`src/rtl/alu_seq_pkg.sv`:
```
// Shared opcodes, FSM state encoding and opcode classification for alu_seq.
package alu_seq_pkg;

  localparam logic [3:0] OP_AND   = 4'd0;
  localparam logic [3:0] OP_OR    = 4'd1;
  localparam logic [3:0] OP_NOTA  = 4'd2;
  localparam logic [3:0] OP_NOR   = 4'd3;
  localparam logic [3:0] OP_XOR   = 4'd4;
  localparam logic [3:0] OP_NAND  = 4'd5;
  localparam logic [3:0] OP_ADD   = 4'd6;
  localparam logic [3:0] OP_SUB   = 4'd7;
  localparam logic [3:0] OP_SLL   = 4'd8;
  localparam logic [3:0] OP_SRL   = 4'd9;
  localparam logic [3:0] OP_SRA   = 4'd10;
  localparam logic [3:0] OP_SLT   = 4'd11;
  localparam logic [3:0] OP_MUL   = 4'd12;
  localparam logic [3:0] OP_DIVU  = 4'd13;
  localparam logic [3:0] OP_REMU  = 4'd14;
  localparam logic [3:0] OP_PASSB = 4'd15;

  typedef enum logic [1:0] {ST_IDLE, ST_BUSY, ST_DONE} state_t;

  function automatic logic is_iterative(input logic [3:0] sel);
    return (sel == OP_MUL) || (sel == OP_DIVU) || (sel == OP_REMU);
  endfunction

endpackage

```
`src/rtl/alu_muldiv_iter.sv`:
```
// Iterative shift-add multiplier and restoring divider, one step per cycle for WIDTH cycles.
// done_o/result_o are valid during the final step so the caller registers them on that edge.
module alu_muldiv_iter
  import alu_seq_pkg::*;
#(
  parameter int WIDTH = 32,
  parameter int SHW   = $clog2(WIDTH)
) (
  input  logic             clk,
  input  logic             rst_n,
  input  logic             start_i,
  input  logic [3:0]       op_i,
  input  logic [WIDTH-1:0] a_i,
  input  logic [WIDTH-1:0] b_i,
  output logic             done_o,
  output logic [WIDTH-1:0] result_o
);

  localparam logic [SHW-1:0] CNT_LAST = SHW'(WIDTH - 1);

  logic             busy_q;
  logic [3:0]       op_q;
  logic [SHW-1:0]   cnt_q;
  logic [WIDTH-1:0] acc_q;   // product accumulator / partial remainder
  logic [WIDTH-1:0] sh_q;    // multiplier shifting right / dividend becoming quotient
  logic [WIDTH-1:0] opb_q;   // multiplicand shifting left / fixed divisor

  logic [WIDTH-1:0] mul_acc;
  logic [WIDTH:0]   rem_sh;
  logic [WIDTH:0]   rem_diff;
  logic             q_bit;
  logic [WIDTH-1:0] rem_nxt;
  logic [WIDTH-1:0] quo_nxt;

  always_comb begin
    mul_acc  = acc_q + (sh_q[0] ? opb_q : '0);
    rem_sh   = {acc_q, sh_q[WIDTH-1]};
    rem_diff = rem_sh - {1'b0, opb_q};
    // A zero divisor never borrows, which yields all-ones quotient and remainder = A.
    q_bit    = ~rem_diff[WIDTH];
    rem_nxt  = q_bit ? rem_diff[WIDTH-1:0] : rem_sh[WIDTH-1:0];
    quo_nxt  = {sh_q[WIDTH-2:0], q_bit};
    result_o = (op_q == OP_MUL)  ? mul_acc :
               (op_q == OP_DIVU) ? quo_nxt : rem_nxt;
    done_o   = busy_q && (cnt_q == '0);
  end

  always_ff @(posedge clk or negedge rst_n) begin
    if (!rst_n) begin
      busy_q <= 1'b0;
      op_q   <= '0;
      cnt_q  <= '0;
      acc_q  <= '0;
      sh_q   <= '0;
      opb_q  <= '0;
    end else if (start_i) begin
      busy_q <= 1'b1;
      op_q   <= op_i;
      cnt_q  <= CNT_LAST;
      acc_q  <= '0;
      sh_q   <= a_i;
      opb_q  <= b_i;
    end else if (busy_q) begin
      cnt_q <= cnt_q - 1'b1;
      if (cnt_q == '0) busy_q <= 1'b0;
      if (op_q == OP_MUL) begin
        acc_q <= mul_acc;
        sh_q  <= sh_q >> 1;
        opb_q <= opb_q << 1;
      end else begin
        acc_q <= rem_nxt;
        sh_q  <= quo_nxt;
      end
    end
  end

endmodule

```
`src/rtl/alu_seq.sv`:
```
// Handshaked ALU: single-cycle logic/arith/shift/compare ops, WIDTH-cycle mul/div/rem.
// Result and flags are registered; in_ready depends combinationally only on out_ready.
module alu_seq
  import alu_seq_pkg::*;
#(
  parameter int WIDTH = 32,
  parameter int SHW   = $clog2(WIDTH)
) (
  input  logic             clk,
  input  logic             rst_n,
  input  logic             in_valid,
  output logic             in_ready,
  input  logic [WIDTH-1:0] A,
  input  logic [WIDTH-1:0] B,
  input  logic [3:0]       sel,
  input  logic             Cin,
  output logic             out_valid,
  input  logic             out_ready,
  output logic [WIDTH-1:0] Y,
  output logic             Cout,
  output logic             Negative,
  output logic             Zero,
  output logic             Overflow
);

  state_t           state_q;
  logic [WIDTH-1:0] y_q;
  logic             cout_q, neg_q, zero_q, ovf_q;

  logic             accept;
  logic             iter_start;
  logic             iter_done;
  logic [WIDTH-1:0] iter_res;

  logic [WIDTH:0]   add_sum, sub_sum;
  logic [SHW-1:0]   shamt;
  logic [WIDTH-1:0] y_d;
  logic             cout_d, ovf_d;

  assign in_ready   = (state_q == ST_IDLE) || ((state_q == ST_DONE) && out_ready);
  assign out_valid  = (state_q == ST_DONE);
  assign accept     = in_valid && in_ready;
  assign iter_start = accept && is_iterative(sel);

  assign Y        = y_q;
  assign Cout     = cout_q;
  assign Negative = neg_q;
  assign Zero     = zero_q;
  assign Overflow = ovf_q;

  alu_muldiv_iter #(.WIDTH(WIDTH), .SHW(SHW)) u_iter (
    .clk      (clk),
    .rst_n    (rst_n),
    .start_i  (iter_start),
    .op_i     (sel),
    .a_i      (A),
    .b_i      (B),
    .done_o   (iter_done),
    .result_o (iter_res)
  );

  always_comb begin
    add_sum = {1'b0, A} + {1'b0, B} + (WIDTH+1)'(Cin);
    sub_sum = {1'b0, A} + {1'b0, ~B} + (WIDTH+1)'(1);
    shamt   = B[SHW-1:0];
    y_d     = '0;
    cout_d  = 1'b0;
    ovf_d   = 1'b0;
    case (sel)
      OP_AND:   y_d = A & B;
      OP_OR:    y_d = A | B;
      OP_NOTA:  y_d = ~A;
      OP_NOR:   y_d = ~(A | B);
      OP_XOR:   y_d = A ^ B;
      OP_NAND:  y_d = ~(A & B);
      OP_ADD: begin
        y_d    = add_sum[WIDTH-1:0];
        cout_d = add_sum[WIDTH];
        ovf_d  = (A[WIDTH-1] == B[WIDTH-1]) && (add_sum[WIDTH-1] != A[WIDTH-1]);
      end
      OP_SUB: begin
        y_d    = sub_sum[WIDTH-1:0];
        cout_d = sub_sum[WIDTH];
        ovf_d  = (A[WIDTH-1] != B[WIDTH-1]) && (sub_sum[WIDTH-1] != A[WIDTH-1]);
      end
      OP_SLL:   y_d = A << shamt;
      OP_SRL:   y_d = A >> shamt;
      OP_SRA:   y_d = WIDTH'($signed(A) >>> shamt);
      OP_SLT:   y_d = {{(WIDTH-1){1'b0}}, ($signed(A) < $signed(B))};
      OP_PASSB: y_d = B;
      default:  y_d = '0;
    endcase
  end

  always_ff @(posedge clk or negedge rst_n) begin
    if (!rst_n) begin
      state_q <= ST_IDLE;
      y_q     <= '0;
      cout_q  <= 1'b0;
      neg_q   <= 1'b0;
      zero_q  <= 1'b0;
      ovf_q   <= 1'b0;
    end else if (accept) begin
      if (is_iterative(sel)) begin
        state_q <= ST_BUSY;
      end else begin
        state_q <= ST_DONE;
        y_q     <= y_d;
        cout_q  <= cout_d;
        neg_q   <= y_d[WIDTH-1];
        zero_q  <= (y_d == '0);
        ovf_q   <= ovf_d;
      end
    end else begin
      case (state_q)
        ST_BUSY: if (iter_done) begin
          state_q <= ST_DONE;
          y_q     <= iter_res;
          cout_q  <= 1'b0;
          neg_q   <= iter_res[WIDTH-1];
          zero_q  <= (iter_res == '0);
          ovf_q   <= 1'b0;
        end
        ST_DONE: if (out_ready) state_q <= ST_IDLE;
        default: state_q <= ST_IDLE;
      endcase
    end
  end

endmodule
```
`config.mk`:
```
export PLATFORM = ihp-sg13g2
export DESIGN_NAME = alu_seq
export DESIGN_NICKNAME = d
export VERILOG_FILES = /design/src/rtl/alu_seq_pkg.sv /design/src/rtl/alu_muldiv_iter.sv /design/src/rtl/alu_seq.sv
export SDC_FILE = /design/constraint.sdc
export NUM_CORES = 1
export LEC_CHECK = 0
export CAP_MARGIN = 0
export CORE_MARGIN = 17
export CORE_UTILIZATION = 35
export DETAILED_ROUTE_END_ITERATION = 7
export DONT_BUFFER_PORTS = 1
export SETUP_SLACK_MARGIN = 0.05
export SLEW_MARGIN = 30
export SYNTH_ARGS = -nofsm -noshare
export SYNTH_HDL_FRONTEND = slang
export SYNTH_SLANG_ARGS = --single-unit
```
`constraint.sdc`:
```
create_clock -name clk -period 4.98 [get_ports clk]
set_input_delay 0 -clock clk [delete_from_list [all_inputs] [get_ports clk]]
set_output_delay 0 -clock clk [all_outputs]
set_load 0.01 [all_outputs]
```
== After elaboration in Yosys (flattened, before gate mapping) ==
Cells that the tools add are included.

* Bits in registers: 144
* Output and inout port bits: 38

* Add/subtract/negate cells: 7
* Order comparisons: 1
* Equality and inequality tests: 26
* Shifts and indexed selects: 3
* Multiplexer cells: 44
* Bitwise logic cells: 8
* Reduce and logical (&&, ||, !) cells: 21

{| class="wikitable"
|+ Operators with widths
! cell !! count
|-
| 2-to-1 mux 32 bit || 17
|-
| one-hot mux 32 bit (13 select lines) || 1
|-
| inverter 32 bit || 4
|-
| adder 32 x 32 -> 33 bit || 2
|-
| logical NOT 32 bit || 2
|-
| equality test 4 bit (second input constant) || 10
|-
| adder 33 x 1 -> 33 bit || 1
|-
| adder 33 x 1 -> 33 bit (second input constant) || 1
|-
| subtractor 33 x 32 -> 33 bit || 1
|-
| adder 32 bit || 1
|-
| bitwise AND 32 bit || 1
|-
| less-than comparator 32 bit || 1
|-
| bitwise OR 32 bit || 1
|-
| << shifter 32 x 5 -> 32 bit || 1
|-
| right shift 32 x 5 -> 32 bit || 1
|-
| >>> shifter 32 x 5 -> 32 bit || 1
|-
| bitwise XOR 32 bit || 1
|-
| 2-to-1 mux 1 bit || 17
|-
| equality test 4 x 3 -> 1 bit (second input constant) || 4
|-
| 2-to-1 mux 5 bit || 2
|-
| equality test 4 x 2 -> 1 bit (second input constant) || 2
|-
| 2-to-1 mux 2 bit || 4
|-
| nonzero test 2 bit || 4
|-
| logical AND 1 bit || 6
|-
| other kinds (18) || 24
|}

== Logic depth before layout (Yosys ltp) ==
Gate-level depths: netlist of run 1.

* Depth after elaboration: 8
* Mapped depth: 25
* Mapped depth without buffers: 17

== Hierarchy ==
From an unflattened synthesis of run 1, not the netlist that was laid out.

* Cell total of the unflattened synthesis: 3646
* Area total of the unflattened synthesis: 40995.2 µm²

{| class="wikitable"
|+ Modules (own cells, without submodules)
! module !! instances !! cells an instance !! area each (µm²) !! seq. area each (µm²)
|-
| alu_seq || 1 || 2085 || 22199.0 || 1812.6
|-
| alu_muldiv_iter || 1 || 1561 || 18796.2 || 5192.8
|}

== Least setup slack after synthesis of run 1 ==
OpenSTA, ideal clock, no wires.

* Path type: register to register
* Start: register u_iter.acc_q[0]
* End: register zero_q, in the netlist Zero
* Arrival: 2697 ps
* Required time: 4864 ps
* Setup slack: 2167 ps
* Stages on the path, launching flop included: 25
* Buffers on the path: 7
* Clock period less this slack: 2813 ps
* Cells stage by stage: dfrbpq_1 -> buf_8 -> a21oi_1 -> o21ai_1 -> a221oi_1 -> o21ai_1 -> buf_2 -> buf_8 -> o21ai_1 -> a21oi_2 -> o21ai_1 -> nand3_1 -> buf_2 -> a221oi_1 -> buf_2 -> a21o_1 -> buf_2 -> a21o_1 -> buf_1 -> and2_1 -> nor4_1 -> or4_1 -> or4_1 -> nor4_1 -> or3_1

* Cells in the longest elaborated chain, start to end: 8
* Elaborated cells on any way between the ends: 10
* Those cells by class: add/sub (2); mux (6); bitwise (1); reduce/logical (1)

{| class="wikitable"
|+ Ends and longest elaborated chain
! what !! line !! source
|-
| from (decl) || alu_muldiv_iter.sv:24 || <nowiki>logic [WIDTH-1:0] acc_q;</nowiki>
|-
| from (signal assigned) || alu_muldiv_iter.sv:67 || <nowiki>acc_q <= mul_acc;</nowiki>
|-
| from (signal assigned) || alu_muldiv_iter.sv:71 || <nowiki>acc_q <= rem_nxt;</nowiki>
|-
| subtractor 33 x 32 -> 33 bit || alu_muldiv_iter.sv:38 || <nowiki>rem_diff = rem_sh - {1'b0, opb_q};</nowiki>
|-
| 2-to-1 mux 32 bit or inverter 1 bit (tied branches) || alu_muldiv_iter.sv:41, alu_muldiv_iter.sv:40 ||
|-
| 2-to-1 mux 32 bit || alu_muldiv_iter.sv:44 || <nowiki>(op_q == OP_DIVU) ? quo_nxt : rem_nxt;</nowiki>
|-
| 2-to-1 mux 32 bit (*) || alu_muldiv_iter.sv:43 || <nowiki>result_o = (op_q == OP_MUL) ? mul_acc :</nowiki>
|-
| logical NOT 32 bit (*) || alu_seq.sv:121 || <nowiki>zero_q <= (iter_res == '0);</nowiki>
|-
| 2-to-1 mux 1 bit (*) || alu_seq.sv:116 || <nowiki>ST_BUSY: if (iter_done) begin</nowiki>
|-
| 2-to-1 mux 1 bit (*) || alu_seq.sv:115 || <nowiki>case (state_q)</nowiki>
|-
| 2-to-1 mux 1 bit (*) || alu_seq.sv:103 || <nowiki>end else if (accept) begin</nowiki>
|-
| to (signal assigned) || alu_seq.sv:111 || <nowiki>zero_q <= (y_d == '0);</nowiki>
|-
| to (signal assigned) || alu_seq.sv:121 ||
|-
| to (decl) || alu_seq.sv:28 || <nowiki>logic cout_q, neg_q, zero_q, ovf_q;</nowiki>
|}

Mark *: on every way between the ends. The rest lies on a longest branch, timed or not. The select of a mux whose other input is x is not followed.
A chain may end at the register's enable or synchronous reset.

== Worst setup path after layout of run 1 ==
* Start: register u_iter.opb_q[9]
* End: register zero_q, in the netlist Zero

* Cells in the longest elaborated chain, start to end: 8
* Elaborated cells on any way between the ends: 11
* Those cells by class: add/sub (2); mux (7); bitwise (1); reduce/logical (1)

{| class="wikitable"
|+ Ends and longest elaborated chain
! what !! line !! source
|-
| from (decl) || alu_muldiv_iter.sv:26 || <nowiki>logic [WIDTH-1:0] opb_q;</nowiki>
|-
| from (signal assigned) || alu_muldiv_iter.sv:62 || <nowiki>opb_q <= b_i;</nowiki>
|-
| from (signal assigned) || alu_muldiv_iter.sv:69 || <nowiki>opb_q <= opb_q << 1;</nowiki>
|-
| subtractor 33 x 32 -> 33 bit || alu_muldiv_iter.sv:38 ||
|-
| 2-to-1 mux 32 bit or inverter 1 bit (tied branches) || alu_muldiv_iter.sv:41, alu_muldiv_iter.sv:40 ||
|-
| 2-to-1 mux 32 bit || alu_muldiv_iter.sv:44 ||
|-
| 2-to-1 mux 32 bit (*) || alu_muldiv_iter.sv:43 ||
|-
| logical NOT 32 bit (*) || alu_seq.sv:121 ||
|-
| 2-to-1 mux 1 bit (*) || alu_seq.sv:116 ||
|-
| 2-to-1 mux 1 bit (*) || alu_seq.sv:115 ||
|-
| 2-to-1 mux 1 bit (*) || alu_seq.sv:103 ||
|}

Marks and branches as above.

==> impl_metrics.csv, run 1 <==
group,metric,value,unit
setup_path,crit_chain,"inv_1 -> a21o_1 -> a221oi_1 -> and4_1 -> a221oi_1 -> nand2_1 -> a221oi_1 -> nor4_1 -> o21ai_1 -> nand2_1 -> buf_1 -> a21o_1 -> nand3_1 -> nor4_1 -> nand4_1 -> or4_1 -> nor4_1 -> or3_1",
detailed_routing,postRouteWirelength,142000,um
grt,grt.total_usage,11.8,%
grt,grt_max_degree,144,
logic_synthesis,ys_seq_area_share,16.1,%
sta,setup_viol,0,
floorplan,dieHeight,387,um
sta,drv_fanout,1,
setup_path,crit_family,"simple AND/OR/NAND/NOR gates",
floorplan,start_util,35.6,%
worst_hold_path,hold_class,"input pin to asynchronous set/reset pin",
layout,area_delta_synth_final,0.941,%
grt,grt_antenna_before_repair,1,
grt,grt_pass1_wl,202000,um
detailed_routing,vias_per_cell,7.77,
detailed_routing,vias,28596,
clock_network,postCtsHoldBufs,56,
setup_path,cpPeakStageDelay,0.36,ns
layout,final_area,44000,um2
run,max-cap-violations,0,
logic_synthesis,ys_warn_count,1,
sta,setup_ws,1.04,ns
outcome,violations,"negative hold slack, max-fanout violations",
setup_path,ff2ff_path_depth,18,
logic_synthesis,synth_flop_cell,"dfrbpq_1",
clock_network,htreeDepth,5,
setup_path,crit_type,"flip-flop to flip-flop",
layout,drive_above_1_share,2.12,%
placement,dp_slack,0.951,ns
placement,port_buffers,0,
detailed_routing,drt_first_pass_iters,5,
outcome,status,"complete, but fails checks",
sta,final.period_utilization,79.1,%
power_and_ir_drop,ir_worst_vdd,7.59,mV
placement,hpwl,108000,um
floorplan,core,123000,um2
logic_synthesis,syn_area_per_cell,11.3,um2
grt,grt.overflow.total,0,
setup_path,cp-end-kind,"flip-flop",
logic_synthesis,synth-seq-cells,143,
layout,diodes,0,
clock_network,cts_root_buf,"buf_16",
setup_path,critPathRequiredTime,5.16,ns
setup_path,worstSetupPathDepth,18,
detailed_routing,drc,0,
logic_synthesis,synth_top_area_cell,"dfrbpq_1",
logic_synthesis,syn_nets,3930,
sta,period_needed,3.94,ns
detailed_routing,drtIter0Drc,2894,
setup_path,crit_fanout,8,
power_and_ir_drop,p_per_area,251,nW/um2
placement,routabilityCongestion,0.625,
setup_path,crit_buf_inv,2,
floorplan,dieArea,150000,um2
power_and_ir_drop,p_total,11.0,mW
clock_network,cts_tree,"done",
floorplan,ios,111,
setup_path,crit_slowest_cell,"a221oi_1",
sta,hold_ws,-0.127,ns
logic_synthesis,synth_common_cells,"481 x nand2_1, 476 x o21ai_1, 401 x buf_1, 333 x nor2_1, 312 x a21oi_1",
setup_path,startpoint_type,"flip-flop",
clock_network,cts_repair_resize_count,0,
logic_synthesis,yosysMostFrequentCell,"nand2_1",
power_and_ir_drop,leakagePower,5090,nW
sta,hold_viol,80,
logic_synthesis,synth_area,43600,um2
floorplan,nWellTaps,0,
setup_path,cp.arrival,4.12,ns
detailed_routing,ant_nets,0,
sta,tns,0,ns
grt,grt_pass1_vias,25872,
sta,max_freq,0.254,GHz
sta,tightest_slew,0.825,ns
sta,rsz0062_at_grt,"no",
layout,nNetsFinal,3738,
clock_network,clock_path_buffers,3,
clock_network,worstSkewPairLatency,0.30,ns
clock_network,clkTransAtPathRegs,0.02,ns
logic_synthesis,synth_cells,3857,
clock_network,cts.sinks,143,
floorplan,num_rows,92,
floorplan,dieWidth,387,um
sta,fin_skew,0.0109,ns
clock_network,numCtsBuffers,49,
clock_network,postCtsSetupBuffers,0,
logic_synthesis,synth_top_area_share,16.1,%
logic_synthesis,ys_types,39,
detailed_routing,routedWlPerCell,38.6,um
sta,slew_violations,0,
logic_synthesis,synth_area_leaders,"dfrbpq_1 16%, o21ai_1 9.9%, nand2_1 8.0%",
sta,slew_headroom,67.1,%
placement,placed_area,40700,um2
-- report_power, final --
group | switching (mW) | internal, mW | total [mW]
logic | 3.81 | 2.34 | 6.16
registers | 0.530 | 2.39 | 2.92
clock network | 0.522 | 1.43 | 1.96
total | 4.86 | 6.17 | 11.0
-- state kept, by name, summed over array words and instances, names as in the netlist, 2 cells and up --
register      count
Y                32
u_iter.acc_q     32
u_iter.op_q       4
u_iter.sh_q      32
u_iter.cnt_q      5
u_iter.opb_q     32
state_q           2
-- final timing paths --
| kind | start | slack (ns) | endpoint |
|---|---|---|---|
| setup / recovery | u_iter.opb_q[9] | 1.04 | Zero |
| setup reg to reg | u_iter.opb_q[9] | 1.04 | Zero |
| min in group clk | B[3] | -0.02 | u_iter.opb_q[3] |
| max in group asynchronous | rst_n | 4.70 | u_iter.acc_q[8] |
| hold reg to reg | u_iter.op_q[3] | 0.30 | u_iter.op_q[3] |
| hold / removal | rst_n | -0.13 | u_iter.acc_q[9] |
-- cell families (layout without fill, tap and decap cells) --
logic type             count (synthesis)  after routing  share of synthesized area [%]
flip-flops                           143            143                           16.1
buffers and inverters                667            488                           12.1
multiplexers                         173            173                           9.17
XOR/XNOR                             153            153                           5.10
AO/OA/AOI/OAI                       1111           1111                           25.9
AND/OR/NAND/NOR                     1610           1610                           31.7
-- final cells by class --
cell class,count,area (um2)
Clock buffer,49,2220
Clock inverter,15,81.6
Fill cell,8172,78500
Inverter,125,688
Multi-Input combinational cell,3047,31300
Sequential cell,143,7010
Timing Repair Buffer,299,2700
-- per-stage QoR --
step / util (%) / instances
6_report: 35.9 / 3678
3_3_place_gp: 33.3 / 3556
3_5_place_dp: 33.3 / 3556
5_1_grt: 35.9 / 3678
2_1_floorplan: - / 3857
4_1_cts: 35.9 / 3676
-- metal layers --
layer / wire, um / vias to the layer above / GRT usage (%)
Metal1: - / 13149 / -
Metal2: 58300 / 13336 / 26.2
Metal3: 66200 / 1948 / 20.0
Metal4: 14600 / 163 / 1.03
Metal5: 2800 / - / 0.563
-- layout by cell type (no fill, tap or decap), types with 119 or more instances in the layout --
cell | synthesis | routed
o21ai_1 | 476 | 476
mux2_1 | 130 | 130
dfrbpq_1 | 143 | 143
inv_1 | 121 | 136
a21oi_1 | 312 | 312
a221oi_1 | 119 | 119
buf_1 | 401 | 239
nand3_1 | 177 | 177
nand2_1 | 481 | 481
nor2_1 | 333 | 333
Note: power is estimated with default switching activity, not from simulation.
==> run 2: changes to the inputs <==
ABC_AREA = 1   (was unset)
clock period = 3.54 ns   (was 4.98 ns; I/O delays follow)
==> run 2 against run 1 <==
Effect of this change: the flow finishes with violations (negative hold slack, max-fanout violations, negative setup slack); sequential power rose by 27%; clock skew fell by 0.0035 ns; setup slack got worse by 1.4 ns; final area fell by 9.3%; global-route usage fell by 0.38 points; utilization rose by 3.5 points; die area fell by 16%; maximum frequency rose by 0.80%.
==> impl_metrics.csv, run 2 <==
group,metric,value,unit
detailed_routing,postRouteWirelength,117000,um
placement,routabilityCongestion,0.564,
setup_path,rrSetupSlack,-0.37,ns
detailed_routing,dr_wl_metal3,58200,um
setup_path,crit_fanout,3,
setup_path,crit_path_start,"u_iter.acc_q[0]",
placement,hpwl,89400,um
detailed_routing,vias_per_cell,6.59,
floorplan,ios,111,
clock_network,cts_tree,"done",
clock_network,cts.sinks,143,
floorplan,core,101000,um2
layout,drive_above_1_share,10.9,%
setup_path,startpoint_type,"flip-flop",
grt,grt_max_degree,113,
sta,hold_viol,111,
sta,fin_skew,0.00745,ns
outcome,violations,"negative hold slack, max-fanout violations, negative setup slack",
detailed_routing,wl_metal2,47800,um
outcome,status,"complete, but fails checks",
layout,nNetsFinal,3765,
sta,hold_ws,-0.138,ns
logic_synthesis,synth_cells,3327,
setup_path,crit_slowest_cell,"dfrbpq_2",
floorplan,nWellTaps,0,
sta,final.period_utilization,110,%
layout,instances_no_fill,3721,
sta,tns,-0.551,ns
sta,setup_ws,-0.367,ns
grt,grt_pass1_wl,165000,um
layout,final_common_cell,"nand2_1",
logic_synthesis,synth_top_area_cell,"dfrbpq_1",
placement,placed_cells,3392,
sta,slew_violations,0,
clock_network,worstSkewPairLatency,0.29,ns
sta,max_freq,0.256,GHz
floorplan,start_util,35.3,%
sta,tightest_slew,0.595,ns
setup_path,cpPeakStageDelay,0.20,ns
detailed_routing,ant_nets,0,
logic_synthesis,syn_area_per_cell,10.8,um2
setup_path,crit_top_cell,"buf_1",
detailed_routing,vias,24504,
clock_network,clock_path_buffers,3,
logic_synthesis,synth-seq-cells,143,
layout,area_delta_synth_final,11.4,%
sta,rsz0062_at_grt,"yes",
grt,grt.total_usage,11.4,%
sta,slew_headroom,76.3,%
placement,placed_area,34800,um2
floorplan,dieWidth,354,um
power_and_ir_drop,ir_worst_vdd,16.7,mV
clock_network,htreeDepth,5,
sta,setup_viol,3,
grt,grt.overflow.total,0,
layout,mostFrequentLayoutCells,"522 x nand2_1, 481 x buf_1, 382 x nor2_1",
setup_path,rr_startpoint,"u_iter.acc_q[0]",
clock_network,cts_root_buf,"buf_16",
setup_path,ff2ff_path_depth,46,
clock_network,numCtsBuffers,49,
logic_synthesis,syn_nets,3400,
placement,dp_slack,-0.265,ns
logic_synthesis,synth_common_cells,"553 x nand2_1, 389 x nor2_1, 358 x a21oi_1, 326 x inv_1, 300 x o21ai_1",
setup_path,cp-end-kind,"flip-flop",
detailed_routing,routedWlPerCell,31.4,um
grt,grt_pass1_vias,22484,
setup_path,critPathRequiredTime,3.71,ns
detailed_routing,drt_first_pass_iters,6,
logic_synthesis,ys_types,38,
logic_synthesis,yosysMostFrequentCell,"nand2_1",
grt,grt_antenna_before_repair,1,
sta,period_needed,3.91,ns
floorplan,dieHeight,354,um
floorplan,num_rows,84,
logic_synthesis,synth_top_area_share,19.6,%
setup_path,cp.arrival,4.08,ns
setup_path,crit_type,"flip-flop to flip-flop",
logic_synthesis,ys_seq_area_share,19.6,%
layout,final_area,39900,um2
power_and_ir_drop,p_per_area,332,nW/um2
clock_network,clkTransAtPathRegs,0.02,ns
sta,drv_fanout,1,
logic_synthesis,synth_area_leaders,"dfrbpq_1 20%, nand2_1 11%, a21oi_1 9.1%",
run,max-cap-violations,0,
detailed_routing,dr_wl_metal4,9950,um
logic_synthesis,synth_area,35800,um2
detailed_routing,drc,0,
detailed_routing,drtIter0Drc,2288,
logic_synthesis,ys_warn_count,1,
setup_path,worstReg2RegEnd,"Zero",
worst_hold_path,hold_class,"input pin to asynchronous set/reset pin",
layout,fillers,6628,
power_and_ir_drop,leakagePower,4050,nW
placement,port_buffers,0,
logic_synthesis,synth_flop_cell,"dfrbpq_1",
floorplan,dieArea,125000,um2
-- run 2: cell types whose count changed after synthesis, sizes merged, moves of 66 or more --
cell / before / now
a221oi: 119 / 42
inv: 125 / 384
mux2: 130 / 20
nor2: 335 / 421
xnor2: 118 / 28
nor3: 112 / 46
nand2: 481 / 686
and2: 91 / 10
buf: 542 / 278
o21ai: 476 / 300
-- run 2: worst max path at each step --
stage	to	slack (ns)
5_1_grt	Zero	-0.54
3_5_place_dp	Zero	-0.26
4_1_cts	Zero	0.03
3_3_place_gp	Zero	-0.06
2_1_floorplan	Zero	0.48
6_report	Zero	-0.37
-- run 2: metrics by stage --
step / power [mW] / util, % / hold WS [ns]
floorplan: 8.09 / - / 0.0970
global placement: 9.28 / 34.3 / 0.127
detailed placement: 9.32 / 34.3 / 0.127
CTS: 12.5 / 38.5 / 0.00326
global route: 13.9 / 39.3 / 0.0143
finish: 13.3 / 39.4 / -0.138
-- run 2: layer usage --
layer	vias up	global-route usage, %	share of wire, %
Metal5	-	0.0378	0.59
Metal1	11779	-	-
Metal2	11251	24.5	41
Metal4	77	0.549	8.5
Metal3	1397	20.9	50
-- run 2: critical path, delay by kind of cell, from the launching register on --
family	cells	cell delay, ns
compound gates	1	0.05
buf+inv	21	1.44
flops	1	0.20
simple gates	24	2.05
-- run 2: report_power, final --
group,switching [mW],total (mW),internal [mW]
sequential,0.532,3.72,3.19
clock,0.757,2.78,2.02
combinational,4.09,6.75,2.67
-- run 2: logic make-up after synthesis --
family | Yosys count | synth area share, %
buffers and inverters | 664 | 16.8
multiplexers | 20 | 1.01
XOR/XNOR | 39 | 1.58
AND/OR/NAND/NOR | 1589 | 37.1
flip-flops | 143 | 19.6
AO/OA/AOI/OAI | 872 | 24.0
-- run 2: final cells by class --
type / count / area (um2) / area share (%)
diodes: 16 / 87.1 / 0.218
clock buffers: 49 / 2220 / 5.57
clock inverters: 15 / 81.6 / 0.205
inverters: 384 / 2250 / 5.64
multi-input cells: 2520 / 23000 / 57.7
flip-flops and latches: 143 / 7010 / 17.6
repair buffers: 594 / 5250 / 13.1
-- run 2: repair_timing --
| item | CTS | global route |
|---|---|---|
| setup endpoints to repair | 1 | 55 |
| hold endpoints to repair | 94 | 0 |
| setup buffers | 110 | 101 |
| hold buffers | 63 | 0 |
| resized for setup | 21 | 63 |
| pin swaps | 10 | 31 |
==> run 3: changes to the inputs <==
clock period = 3.4 ns   (was 3.54 ns; I/O delays follow)
==> run 3 against run 2 <==
Effect of this change: clock skew fell by 0.0015 ns; non-clock buffer count rose by 320; first-iteration DRC count fell by 0.87%; final cell count rose by 8.2%; global-route usage rose by 0.46 points; largest power group unchanged; critical path depth rose by 1; the run still ends with negative hold slack, max-fanout violations, negative setup slack unresolved; sequential share of layout area fell by 1.1 points; clock power rose by 4%; sequential cell count did not move; register-to-register slack got worse by 0.13 ns; highest routed layer unchanged.
==> impl_metrics.csv, run 3 (synthesized netlist as in run 2, its figures left out) <==
group,metric,value,unit
setup_path,startpoint_type,"flip-flop",
layout,fillers,6540,
sta,rsz0062_at_grt,"yes",
power_and_ir_drop,p_per_area,349,nW/um2
power_and_ir_drop,leakagePower,3910,nW
setup_path,critPathRequiredTime,3.57,ns
setup_path,rr_startpoint,"u_iter.opb_q[1]",
detailed_routing,drc,0,
clock_network,cts_tree,"done",
power_and_ir_drop,p_sw_share,40.7,%
sta,slew_headroom,83.6,%
clock_network,htreeDepth,5,
setup_path,crit_fanout,4,
grt,grt.total_usage,11.9,%
power_and_ir_drop,combinationalPowerShare,54.1,%
floorplan,nWellTaps,0,
layout,drive_above_1_share,11.5,%
setup_path,ff2ff_path_depth,47,
sta,fin_skew,0.00594,ns
grt,grt.overflow.total,0,
sta,tightest_slew,0.411,ns
sta,final.period_utilization,115,%
detailed_routing,ant_nets,0,
sta,hold_ws,-0.133,ns
floorplan,core,101000,um2
layout,mostFrequentLayoutCells,"773 x buf_1, 501 x nand2_1, 383 x nor2_1",
setup_path,worstReg2RegEnd,"u_iter.acc_q[10]",
sta,slew_violations,0,
grt,grt_pass1_vias,23751,
setup_path,cp.arrival,4.06,ns
placement,routabilityCongestion,0.603,
clock_network,numCtsBuffers,49,
setup_path,cp-end-kind,"flip-flop",
floorplan,dieWidth,354,um
detailed_routing,wl_metal2,50600,um
grt,grt_antenna_before_repair,1,
clock_network,worstSkewPairLatency,0.29,ns
clock_network,clkTransAtPathRegs,0.02,ns
clock_network,cts_root_buf,"buf_16",
run,max-cap-violations,0,
floorplan,start_util,35.3,%
detailed_routing,drt_first_pass_iters,7,
floorplan,ios,111,
layout,diodes,0,
sta,drv_fanout,1,
power_and_ir_drop,p_sw,6.02,mW
power_and_ir_drop,p_clk_share,19.6,%
setup_path,crit_top_cell,"buf_1",
layout,area_delta_synth_final,18.6,%
power_and_ir_drop,ir_worst_vdd,15.3,mV
sta,hold_viol,109,
setup_path,rrSetupSlack,-0.50,ns
sta,period_needed,3.90,ns
detailed_routing,postRouteWirelength,122000,um
power_and_ir_drop,seq_power_share,26.3,%
outcome,status,"complete, but fails checks",
sta,setup_ws,-0.498,ns
detailed_routing,vias,26008,
placement,hpwl,91100,um
worst_hold_path,hold_class,"input pin to asynchronous set/reset pin",
placement,port_buffers,0,
detailed_routing,routedWlPerCell,30.2,um
power_and_ir_drop,intPower,8.79,mW
layout,multi_input_area,23100,um2
setup_path,cpPeakStageDelay,0.21,ns
setup_path,crit_slowest_cell,"dfrbpq_2",
grt,grt_pass1_wl,172000,um
layout,seq_area,7010,um2
layout,final_common_cell,"buf_1",
clock_network,clock_path_buffers,3,
clock_network,cts.sinks,143,
grt,grt_max_degree,113,
sta,max_freq,0.257,GHz
setup_path,crit_type,"flip-flop to flip-flop",
detailed_routing,vias_per_cell,6.46,
placement,dp_slack,-0.229,ns
detailed_routing,drtIter0Drc,2268,
layout,nNetsFinal,4085,
outcome,violations,"negative hold slack, max-fanout violations, negative setup slack",
detailed_routing,dr_wl_metal3,58700,um
floorplan,dieArea,125000,um2
sta,setup_viol,28,
sta,tns,-3.89,ns
floorplan,num_rows,84,
layout,final_core_util,41.9,%
floorplan,dieHeight,354,um
detailed_routing,dr_wl_metal4,11800,um
## run 3: cell types whose count changed in the layout (fill, tap and decap cells not counted), moves of 2 or more
cell / previous run / this run
nand2_2: 164 / 185
inv_1: 340 / 338
buf_8: 9 / 24
a21oi_1: 344 / 339
buf_2: 32 / 50
buf_1: 481 / 773
antennanp: 16 / 0
a21oi_2: 25 / 30
nand2_1: 522 / 501
buf_4: 6 / 3
## run 3: power by group through the flow
stage	registers (mW)	clock network [mW]	logic (mW)
after floorplan	3.58	0	4.84
after global placement	3.87	0	6.05
after detailed placement	3.88	0	6.10
after CTS	3.87	2.87	6.80
after global routing	3.96	2.97	8.67
final	3.89	2.90	8.02
## run 3: worst max-delay path by stage
stage | start | end
3_5_place_dp | B[1] | Cout
2_1_floorplan | u_iter.opb_q[1] | Zero
5_1_grt | u_iter.acc_q[0] | Zero
3_3_place_gp | u_iter.acc_q[0] | Zero
4_1_cts | u_iter.opb_q[1] | Zero
6_report | u_iter.opb_q[1] | u_iter.acc_q[10]
## run 3: stage by stage
stage | power, mW | hold WS, ns | std cells | instance area, um2
2_1_floorplan | 8.42 | 0.0970 | 3327 | 35800
3_3_place_gp | 9.92 | 0.122 | 3586 | 36200
3_5_place_dp | 9.97 | 0.127 | 3588 | 36200
4_1_cts | 13.5 | 0.00238 | 3928 | 41200
5_1_grt | 15.6 | 0.00277 | 4025 | 42500
6_report | 14.8 | -0.133 | 4025 | 42500
## run 3: routing by layer
layer   part of all wire, %  track usage, %
Metal2                   42            26.1
Metal3                   48            20.9
Metal4                  9.7            1.01
Metal5                 0.52          0.0351
## run 3: worst max-delay path: cells and delay by family, from the launching register on
kind / cells / cell delay, ns
AND/OR/NAND/NOR: 10 / 0.76
flip-flops: 1 / 0.21
buffers and inverters: 32 / 2.34
AO/OA/AOI/OAI: 5 / 0.48
## run 3: repair_timing
action / CTS / global route
hold buffers: 62 / 0
setup buffers: 214 / 165
hold endpoints to repair: 90 / 0
gates resized for setup: 19 / 117
pin swaps: 13 / 50
cloned: 0 / 0
setup endpoints to repair: 7 / 68
## run 3: area by class of cell
type                            count  area share, %
Clock inverter                     15          0.192
Multi-Input combinational cell   2520           54.4
Timing Repair Buffer              914           18.3
Clock buffer                       49           5.23
Inverter                          384           5.33
Sequential cell                   143           16.5
